### src/rtl/seg7_reader.sv
// seg7_reader: captures four 7-segment digit patterns, decodes them one per clock
// and accumulates the 4-digit decimal number as binary, flagging illegal patterns.
module seg7_reader #(
    parameter bit SEG_INVERT    = 1'b0,
    parameter bit BLANK_IS_ZERO = 1'b1
) (
    input  logic        clock,
    input  logic        reset,
    input  logic        ready,
    input  logic [6:0]  display3,
    input  logic [6:0]  display2,
    input  logic [6:0]  display1,
    input  logic [6:0]  display0,
    output logic [13:0] valor,
    output logic        valid,
    output logic        erro,
    output logic        busy
);

    typedef enum logic [1:0] {
        IDLE = 2'd0,
        SCAN = 2'd1,
        DONE = 2'd2
    } state_t;

    state_t            state;
    state_t            state_next;
    logic [3:0][6:0]   cap;
    logic [1:0]        idx;
    logic [13:0]       acc;
    logic [13:0]       acc_next;
    logic              err;
    logic [6:0]        pattern;
    logic [3:0]        digit;
    logic              bad;

    // Decode the digit currently selected by idx; illegal patterns count as 0.
    always_comb begin
        pattern = cap[idx] ^ {7{SEG_INVERT}};
        digit   = 4'd0;
        bad     = 1'b0;
        case (pattern)
            7'b1111110: digit = 4'd0;
            7'b0110000: digit = 4'd1;
            7'b1101101: digit = 4'd2;
            7'b1111001: digit = 4'd3;
            7'b0110011: digit = 4'd4;
            7'b1011011: digit = 4'd5;
            7'b1011111: digit = 4'd6;
            7'b1110000: digit = 4'd7;
            7'b1111111: digit = 4'd8;
            7'b1111011: digit = 4'd9;
            7'b0000000: bad   = !BLANK_IS_ZERO;
            default:    bad   = 1'b1;
        endcase
        acc_next = (acc << 3) + (acc << 1) + {10'd0, digit};
    end

    always_ff @(posedge clock or negedge reset) begin
        if (!reset) begin
            state <= IDLE;
        end else begin
            state <= state_next;
        end
    end

    always_comb begin
        state_next = state;
        case (state)
            IDLE:    if (ready) state_next = SCAN;
            SCAN:    if (idx == 2'd0) state_next = DONE;
            DONE:    state_next = IDLE;
            default: state_next = IDLE;
        endcase
    end

    // Capture on accept, then fold one digit per cycle, most significant first.
    always_ff @(posedge clock or negedge reset) begin
        if (!reset) begin
            cap   <= '0;
            idx   <= 2'd0;
            acc   <= 14'd0;
            err   <= 1'b0;
            valor <= 14'd0;
            erro  <= 1'b0;
        end else begin
            case (state)
                IDLE: begin
                    if (ready) begin
                        cap <= {display3, display2, display1, display0};
                        acc <= 14'd0;
                        err <= 1'b0;
                        idx <= 2'd3;
                    end
                end
                SCAN: begin
                    acc <= acc_next;
                    err <= err | bad;
                    idx <= idx - 2'd1;
                    if (idx == 2'd0) begin
                        valor <= acc_next;
                        erro  <= err | bad;
                    end
                end
                default: begin
                end
            endcase
        end
    end

    always_comb begin
        valid = (state == DONE);
        busy  = (state != IDLE);
    end

endmodule

### config.mk
export PLATFORM = ihp-sg13g2
export DESIGN_NAME = seg7_reader
export DESIGN_NICKNAME = d
export VERILOG_FILES = /design/src/rtl/seg7_reader.sv
export SDC_FILE = /design/constraint.sdc
export NUM_CORES = 1
export LEC_CHECK = 0
export BUFFER_PORTS_ARGS = -buffer_cell sg13g2_buf_2
export CORE_ASPECT_RATIO = 0.75
export CORE_MARGIN = 17
export CORE_UTILIZATION = 62
export DETAILED_ROUTE_END_ITERATION = 10
export PLACE_DENSITY = 0.86
export SETUP_SLACK_MARGIN = 0.15
export SLEW_MARGIN = 15
export SYNTH_ARGS = -nofsm -noshare
export SYNTH_HDL_FRONTEND = slang
export SYNTH_SLANG_ARGS = --single-unit
### constraint.sdc
create_clock -name clock -period 5.1 [get_ports clock]
set_clock_uncertainty 0.05 [all_clocks]
set_input_delay 0.765 -clock clock [delete_from_list [all_inputs] [get_ports clock]]
set_output_delay 0.765 -clock clock [all_outputs]
set_load 0.05 [all_outputs]
# [Yosys cells after proc, flatten, opt, wreduce, memory -nomap -nowiden]
# Cells that the tools add are included.
[classes] n_addsub=3 order_cmp=1 n_eq_ne=14 muxes=13 bitwise_logic=1 reduce_logical=10
[op_table] op="$eq A7 B7 Y1 const B" n=8
[op_table] op="$pmux W4 S9" n=1
[op_table] op="$pmux W13 S2" n=1
[op_table] op="$add A14 B14 Y14" n=1
[op_table] op="$add A14 B4 Y14" n=1
[op_table] op="$bmux W7 S2" n=1
[op_table] op="$eq A7 B6 Y1 const B" n=2
[op_table] op="$mux W13" n=1
[op_table] op="$reduce_or A11 Y1" n=1
[op_table] op="$pmux W2 S2" n=2
[op_table] op="$reduce_and A2 Y1" n=4
[op_table] op="$logic_not A7 Y1" n=1
[op_table] op="$mux W7" n=1
[op_table] op="$mux W2" n=3
[op_table] op="$logic_not A2 Y1" n=2
[op_table] op="$ne A2 B2 Y1 const B" n=2
[op_table] op="$reduce_bool A2 Y1" n=2
[op_table] op="$lt A2 B3 Y1 const B" n=1
[op_table] op="$eq A2 B1 Y1 const B" n=1
[op_table] op="$eq A2 B2 Y1 const B" n=1
[op_table] op="$mux W1" n=2
[op_table] op="$pmux W1 S2" n=1
[op_table] op="$sub A2 B1 Y2 const B" n=1
[op_table] op="$or A1 B1 Y1" n=1
[totals] ff_bits=61 input_bits=31 out_inout_bits=17 elab_cells=52

# [Depth between registers and ports, before layout]
# Gate-level depths: netlist of the first run.
[logic_depth] depth_word=7 mapped_depth=17 depth_no_buf=12

# [Worst setup path before layout of the first run]
# No wires, ideal clock.
[synth_timing] kind="reg-to-reg" from="register idx[0]" to="register valor[12]" setup_time_ps=121 arrival_time_ps=2273 t_required_ps=4929 path_slack_ps=2656 stages_incl_launch_ff=17 path_buffers=4 period_less_slack_ps=2444 cell_sequence="dfrbpq_1 > buf_16 > mux4_1 > buf_1 > and3_1 > buf_4 > and2_2 > mux2_1 > a221oi_1 > or2_1 > a21oi_1 > or4_1 > buf_4 > a21o_1 > a221oi_1 > mux2_1 > nand2_1"
[synth_via] elab_chain_len=5 elab_cells_between_ends=15 cone_classes="1 x add/sub; 9 x eq/ne; 3 x mux; 2 x reduce/logical"
[synth_lines] element="from (decl)" line_no="29" rtl="logic [1:0] idx;"
[synth_lines] element="from (signal assigned)" line_no="99" rtl="idx <= idx - 2'd1;"
[synth_lines] element="$bmux W7 S2" line_no="39" rtl="pattern = cap[idx] ^ {7{SEG_INVERT}};"
[synth_lines] element="$mux W7 (not written as such)" line_no="39"
[synth_lines] element="$eq A7 B7 Y1 / $eq A7 B6 Y1 (equally long branches)" line_no="42" rtl="case (pattern)"
[synth_lines] element="$pmux W4 S9" line_no="42"
[synth_lines] element="$add A14 B4 Y14" line_no="56" rtl="acc_next = (acc << 3) + (acc << 1) + {10'd0, digit};"
[synth_lines] element="to (signal assigned)" line_no="101" rtl="valor <= acc_next;"
[synth_lines] element="to (decl)" line_no="14" rtl="output logic [13:0] valor,"
# Parallel ways exist; a longest one is shown, timed or not. The select of a mux whose other input is x is not followed.
# A chain may end at the register's enable or synchronous reset.

# [Worst setup path after layout of the first run]
[layout_timing] from="register idx[0]" to="register valor[10]"
# The elaborated chain is that of the path after synthesis.

==> metrics, run 1 <==
sequential fraction of design power=0.444; Antenna Diode Count=0; number of global-route vias before repair=3,355; CTS tree=done; # Taps=0; worst rel slew slack=0.833; commonest cells after routing, fill and taps aside=dfrbpq_1, buf_2, nand2_1; post-synth top area share=0.426; Net Switching=767 uW; port bufs=47; post-synth cell types=31; Sw Ratio=0.329; fin nets=526; TritonCTS Sinks=61; GRT Total Usage=0.0929; initial antenna violation count=0; WL Metal4=571 um; DRT Pass-1 Iters=4; Vias=3,305; core area=0.0106 mm2; mux contribution to synthesized area=0.131; drt total wl=13.0 mm; WP data required=5240 ps; post-synthesis xor/xnor area fraction=0.0620; chip height=126 um; post-synthesis compound-gate area fraction=0.129; Peak supply drop=4.34 mV; total global routing overflow=0; Worst R2R Path Depth=13; area share of and/or/nand/nor cells after synthesis=0.171; CP endpoint kind=flop; violated checks=fanout limit; Seq/Total Area, Yosys=0.426; Top Ports=48; Final Total Pwr=2330 uW; root buf cell=buf_4; power density cells=302 mW/mm2; Fmax achieved=0.326 GHz; layout cell share with drive strength beyond 1=0.133; largest family of logic cells by synthesized area=simple AND/OR/NAND/NOR gates; Synth warnings=1; dominant cells by area after synthesis=dfrbpq_1, mux2_1, xnor2_1; syn avg cell area=16.4 um2; worst reg2reg path endpoint=valor[10]; crit path time final=3070 ps; Max FO, Critical Path=8; RSZ-0062 raised after global routing=false; Max-cap violations=0; clock latency on the worst-skew pair=330 ps; Hold Crit Class=reg -> reg; Final Slew Violations=0; Yosys reg bits=61; Final HPWL DP=10.1 mm; Die W=157 um; cell area after synthesis=0.00702 mm2; starting density of the core=0.660; critical path class=reg -> reg; Setup Buffers After CTS=0; Die ar.=0.0198 mm2; Starting DRT DRC Count=237; Gate Count Post-Synth=428; Syn Nets=459; Final Hold Vio Count=0; clock-pin transition on the worst setup and hold timing paths=30 ps; post-DR vias/cell=6.66; H-tree Lvls=4; Placer Congestion=0.501; CTS buffer count=17; number of hold buffers added after cts=0; Worst Path Arrival=3210 ps; slew at the pin closest to its max-slew limit=418 ps; fin crit share=0.601; FF-to-FF setup slack=2030 ps; wl on Metal2=6.40 mm; clock group share of total power=0.161; leakage=0.232 uW; setup TNS=0 ps; most common cell after layout, fill and taps aside=dfrbpq_1; max-fanout violation count=1; critical path launch point=idx[0]; routed len/inst=26.1 um; detailed-route DRC error count=0; largest area contributor in the netlist=dfrbpq_1; final setup fails=0; largest net degree at the start of global routing=17; DRT antenna net count=0; Logic pwr share=0.395; Syn-to-layout area delta=9.90%; clock buffer depth=2; CP endpoint=valor[10]; worst reg2reg path startpoint=idx[0]; CP Launch Type=flop; outcome=finished with violations; PostCTS Resize Cnt=0; first-pass GRT wire length=21.0 mm; Metal3 WL=5.94 mm; P_int=1560 uW; standard-cell row count=23
==> power groups by stage <==
stage / Clock, uW / Combinational, uW / Sequential, uW
final: 376 / 920 / 1030
after detailed placement: 0 / 900 / 1040
after floorplan: 0 / 729 / 1060
after global placement: 0 / 872 / 1040
after CTS: 379 / 907 / 1040
after global routing: 400 / 1000 / 1050
==> critical path: stages (launching register included) <==
cell and delay (ps):
dfrbpq_1 260, buf_1 300, mux4_1 350, and3_1 210, and2_2 150, mux2_1 170, a221oi_1 180, or2_1 140
a21oi_1 60, or4_1 270, a21o_1 140, a221oi_1 350, xnor2_1 180, o21ai_1 110
==> routing by layer <==
layer   vias to the layer above  share of wire  track usage
Metal1                     1670              -            -
Metal2                     1516           0.49        0.223
Metal3                      113           0.46        0.155
Metal4                        6          0.044      0.00183
Metal5                        -         0.0034            0
==> synth_stat cells <==
cell,count
o21ai_1,38
a221oi_1,7
a21oi_1,14
nand2b_1,10
nand2_1,40
and2_1,12
or4_1,1
nand4_1,7
and3_1,2
mux2_1,36
nor2b_1,6
nor3_1,9
inv_1,28
or2_1,8
xor2_1,6
nor2_1,25
a21o_1,9
mux4_1,7
nand3_1,15
and4_1,1
buf_8,1
buf_16,2
buf_4,5
and2_2,1
dfrbpq_1,61
buf_2,10
buf_1,18
a22oi_1,20
nor4_1,4
inv_4,1
xnor2_1,24
==> metrics by stage <==
step	instances	cell area, um2	util	setup slack [ps]	hold WS (ps)
finish	496	7720	0.725	2030	237
global route	496	7720	0.725	1880	261
CTS	496	7720	0.725	2090	241
detailed placement	476	7310	0.687	2110	229
global placement	476	7310	0.687	2260	222
floorplan	428	7020	-	2660	234
==> sequential cells by signal (all words and copies together) (netlist names) <==
signal  cells
acc        13
cap        28
err         1
erro        1
idx         2
state       2
valor      14
==> worst min path at each step <==
stage / start / endpoint / slack (ps) / depth (start not counted)
after global placement: valor[10] / valor[10] / 220 / 2
after global routing: valor[9] / valor[9] / 260 / 2
after detailed placement: erro / erro / 230 / 2
after floorplan: err / err / 230 / 2
final: valor[9] / valor[9] / 240 / 2
after CTS: valor[9] / valor[9] / 240 / 2
==> cell families (layout without fill, tap and decap cells) <==
group / Yosys count / after routing
and+or+nand+nor: 141 / 141
AOI/OAI and AO/OA: 88 / 88
buffers and inverters: 65 / 133
DFF: 61 / 61
muxes: 43 / 43
xor gates and xnor gates: 30 / 30
==> cell type report <==
type / count / area, um2
Multi-Input combinational cell: 302 / 3460
Sequential cell: 61 / 2990
Fill cell: 480 / 2920
Timing Repair Buffer: 84 / 695
Clock buffer: 17 / 392
Inverter: 29 / 163
Clock inverter: 3 / 16.3
Note: power is estimated with default switching activity, not from simulation.
==> run 2, diff against run 1 <==
Settings changed: CORE_UTILIZATION 62 to 59, PLACE_DENSITY 0.86 to 0.82.
Clock period 5.1 ns to 2.9 ns, I/O delays scaled along.
==> metrics, run 2 (synthesized netlist as in run 1, its figures left out) <==
layout cell share with drive strength beyond 1=0.137; Vias=3,314; worst rel slew slack=0.851; violated checks=fanout limit; leakage=0.275 uW; beginning of the worst hold path=valor[13]; Hold Slack=237 ps; largest net degree at the start of global routing=17; worst-path cell chain=mux4_1, buf_1, and2_1, a22oi_1, o21ai_1, a22oi_1, or2_1, a21oi_1, or4_1, a21o_1, a221oi_1, buf_1, xnor2_1, o21ai_1; Final Slew Violations=0; commonest cells after routing, fill and taps aside=dfrbpq_1, buf_2, buf_1; initial antenna violation count=0; DRT Pass-1 Iters=4; Worst R2R Path Depth=14; slew at the pin closest to its max-slew limit=374 ps; fin crit share=0.914; max-fanout violation count=1; Top Ports=48; max reg flops=28; total global routing overflow=0; Critical path buffers and inverters=2; Peak supply drop=9.48 mV; CTS buffer count=17; utilization after layout=0.685; drt total wl=13.1 mm; H-tree Lvls=4; Final Hold Vio Count=0; standard-cell row count=24; WL Metal4=589 um; clock buffer depth=2; routed len/inst=26.0 um; worst reg2reg path endpoint=valor[10]; Antenna Diode Count=0; root buf cell=buf_4; Starting DRT DRC Count=251; CP Launch Type=flop; Final HPWL DP=9.78 mm; Metal3 WL=5.93 mm; clock latency on the worst-skew pair=320 ps; Worst Path Arrival=2790 ps; core area=0.0114 mm2; RSZ-0062 raised after global routing=true; post-DR vias/cell=6.56; Max-cap violations=0; CTS tree=done; Fmax achieved=0.377 GHz; wl on Metal2=6.60 mm; chip height=128 um; Die W=160 um; setup TNS=0 ps; FF-to-FF setup slack=250 ps; Critical Path Max Stage Delay=320 ps; power density cells=535 mW/mm2; TritonCTS Sinks=61; WP data required=3040 ps; CP top delay family=compound AO/OA/AOI/OAI gates; GRT Total Usage=0.0885; port bufs=47; clock-pin transition on the worst setup and hold timing paths=30 ps; Die ar.=0.0206 mm2; number of global-route vias before repair=3,450; Worst Hold Endpoint=valor[13]; first-pass GRT wire length=21.0 mm; detailed-route DRC error count=0; Largest regs=cap (28), valor (14), acc (13); critical path class=reg -> reg; fin nets=535; crit path time final=2650 ps; Hold Crit Class=reg -> reg; Syn-to-layout area delta=10.9%; Max FO, Critical Path=8; worst reg2reg path startpoint=idx[0]; CP max stage cell=mux4_1; Placer Congestion=0.505; CP endpoint kind=flop; Worst Hold Depth=2; Top reg by flops=cap; most common cell after layout, fill and taps aside=dfrbpq_1; outcome=finished with violations; final setup fails=0; starting density of the core=0.618; DRT antenna net count=0; # Taps=0
==> run 2: metal layers <==
metal   GRT usage  share of wire
Metal2      0.221           0.50
Metal5          0         0.0011
Metal4    0.00116          0.045
Metal3      0.143           0.45
==> run 2: cell type report <==
type	count	area, um2
clock buffers	17	392
repair buffers	93	760
inverters	29	163
flip-flops and latches	61	2990
multi-input cells	302	3460
clock inverters	3	16.3
fillers	529	3580
==> run 2: worst min-delay path, delay by kind of cell, from the launching register on <==
kind	cells	cell delay, ps
AOI/OAI and AO/OA	1	40
and+or+nand+nor	1	40
DFF	1	180
==> run 2: how the worst max path moves through the flow <==
stage                start  cells past startpoint        end
global route        idx[0]                     14  valor[10]
detailed placement  idx[0]                     13  valor[10]
CTS                 idx[1]                     14  valor[10]
global placement    idx[0]                     13  valor[12]
finish              idx[0]                     14  valor[10]
floorplan           idx[0]                     16  valor[12]
==> run 2: power by group <==
part	internal, uW	switching [uW]
registers	1650	194
clock network	417	237
logic	718	948
==> run 2: what timing repair did <==
action,4_1_cts,5_1_grt
resized for setup,1,2
setup endpoints to repair,3,5
setup buffers,0,8
hold buffers,0,0
==> run 2: through the flow <==
| step | setup slack, ps | std cells | instance area, um2 | total power [uW] |
|---|---|---|---|---|
| after global placement | 296 | 477 | 7320 | 3360 |
| final | 250 | 505 | 7790 | 4160 |
| after CTS | 251 | 497 | 7730 | 4090 |
| after floorplan | 456 | 428 | 7020 | 3150 |
| after detailed placement | 177 | 477 | 7320 | 3410 |
| after global routing | 126 | 505 | 7790 | 4390 |
==> run 3, diff against run 2 <==
Settings changed: BUFFER_PORTS_ARGS -buffer_cell sg13g2_buf_2 to default, CORE_UTILIZATION 59 to 62, CTS_BUF_LIST from default to sg13g2_buf_2 sg13g2_buf_4 sg13g2_buf_8, DONT_BUFFER_PORTS from default to 1, PLACE_DENSITY 0.82 to 0.81.
==> metrics, run 3 (synthesized netlist as in run 1, its figures left out) <==
H-tree Lvls=4; Max FO, Critical Path=8; Largest regs=cap (28), valor (14), acc (13); max-fanout violation count=1; violated checks=fanout limit; power density cells=561 mW/mm2; core area=0.0106 mm2; final setup fails=0; Syn-to-layout area delta=4.13%; drt total wl=12.7 mm; # Taps=0; Critical Path Max Stage Delay=310 ps; number of global-route vias before repair=3,228; Placer Congestion=0.518; Final Slew Violations=0; Final Hold Vio Count=0; post-DR vias/cell=7.05; slew at the pin closest to its max-slew limit=448 ps; Final HPWL DP=9.57 mm; leakage=0.253 uW; Final Total Pwr=4100 uW; fin crit share=0.901; initial antenna violation count=0; chip height=126 um; Die W=157 um; CP Launch Type=flop; largest net degree at the start of global routing=62; Worst Path Arrival=2760 ps; port bufs=0; total global routing overflow=0; worst-path cell chain=mux4_1, and3_2, and2_2, mux2_1, a221oi_1, or2_1, a21oi_1, or4_1, a21o_1, a221oi_1, buf_2, xnor2_1, o21ai_1; commonest cells after routing, fill and taps aside=dfrbpq_1, nand2_1, o21ai_1; most common cell after layout, fill and taps aside=dfrbpq_1; setup TNS=0 ps; DRT Pass-1 Iters=4; Die ar.=0.0198 mm2; clock buffer depth=2; max reg flops=28; Antenna Diode Count=0; outcome=finished with violations; DRT antenna net count=0; CTS buffer count=17; Hold Slack=152 ps; worst rel slew slack=0.821; CP max stage cell=dfrbpq_2; Fmax achieved=0.383 GHz; CTS tree=done; first-pass GRT wire length=20.2 mm; CP endpoint kind=flop; GRT Total Usage=0.0896; fin nets=481; # fillers=500; Hold Crit Class=in -> async; root buf cell=buf_4; clock latency on the worst-skew pair=330 ps; Vias=3,180; most used cell along the critical path=a221oi_1; detailed-route DRC error count=0; crit path time final=2610 ps; Peak supply drop=13.0 mV; Top Ports=48; Max-cap violations=0; Top reg by flops=cap; RSZ-0062 raised after global routing=false; standard-cell row count=23; Starting DRT DRC Count=234; layout cell share with drive strength beyond 1=0.0532; critical path class=reg -> reg; starting density of the core=0.660; WP data required=3040 ps; routed len/inst=28.2 um; TritonCTS Sinks=61; clock-pin transition on the worst setup and hold timing paths=30 ps; number of hold buffers added after cts=0
==> run 3: changes by cell type in the layout (fill, tap and decap cells not counted), sizes merged <==
cell / delta
buf: -54
==> run 3: worst paths after layout <==
kind | end | depth (start not counted) | slack, ps | start
max | acc[10] | 13 | 290 | idx[0]
min in group clock | cap[24] | 1 | 180 | display3[3]
max reg2reg | acc[10] | 13 | 290 | idx[0]
min | valor[9] | 0 | 150 | reset
max in group asynchronous | valor[0] | 0 | 2600 | reset
min reg2reg | err | 2 | 260 | err
==> run 3: timing repair <==
action                     CTS  global route
setup buffers                0            12
setup endpoints to repair    4             4
resized for setup            1             3
gates cloned                 0             0
==> run 3: cell type report <==
class | count | area [um2] | share of cell area
multi-input combinational | 302 | 3460 | 0.473
sequential | 61 | 2990 | 0.409
clock buffer | 17 | 392 | 0.0536
timing repair buffer | 39 | 287 | 0.0392
inverter | 29 | 163 | 0.0223
clock inverter | 3 | 16.3 | 0.00223
==> run 3: worst max-delay path: cells and delay by family (launching register included) <==
family | cells | cell delay (ps)
AND/OR/NAND/NOR | 4 | 790
flip-flops | 1 | 310
buffers and inverters | 1 | 140
multiplexers | 2 | 450
AO/OA/AOI/OAI | 5 | 630
XOR/XNOR | 1 | 120
==> run 3: per-stage QoR <==
step | area, um2 | cells | worst slack [ps] | util
finish | 7310 | 451 | 286 | 0.687
detailed placement | 6810 | 419 | 123 | 0.640
global route | 7310 | 451 | 134 | 0.687
CTS | 7220 | 439 | 204 | 0.678
global placement | 6810 | 419 | 290 | 0.640
floorplan | 7020 | 428 | 456 | -
==> run 3: routing by layer <==
| layer | track usage | vias up | wire length, um |
|---|---|---|---|
| Metal2 | 0.211 | 1473 | 6200 |
| Metal5 | 0 | - | 40 |
| Metal3 | 0.153 | 126 | 5880 |
| Metal1 | - | 1573 | - |
| Metal4 | 0.000686 | 8 | 586 |
==> run 3: power breakdown <==
| group | switching (uW) | internal [uW] |
|---|---|---|
| clock network | 240 | 418 |
| registers | 326 | 1650 |
| logic | 790 | 677 |
| total | 1360 | 2750 |
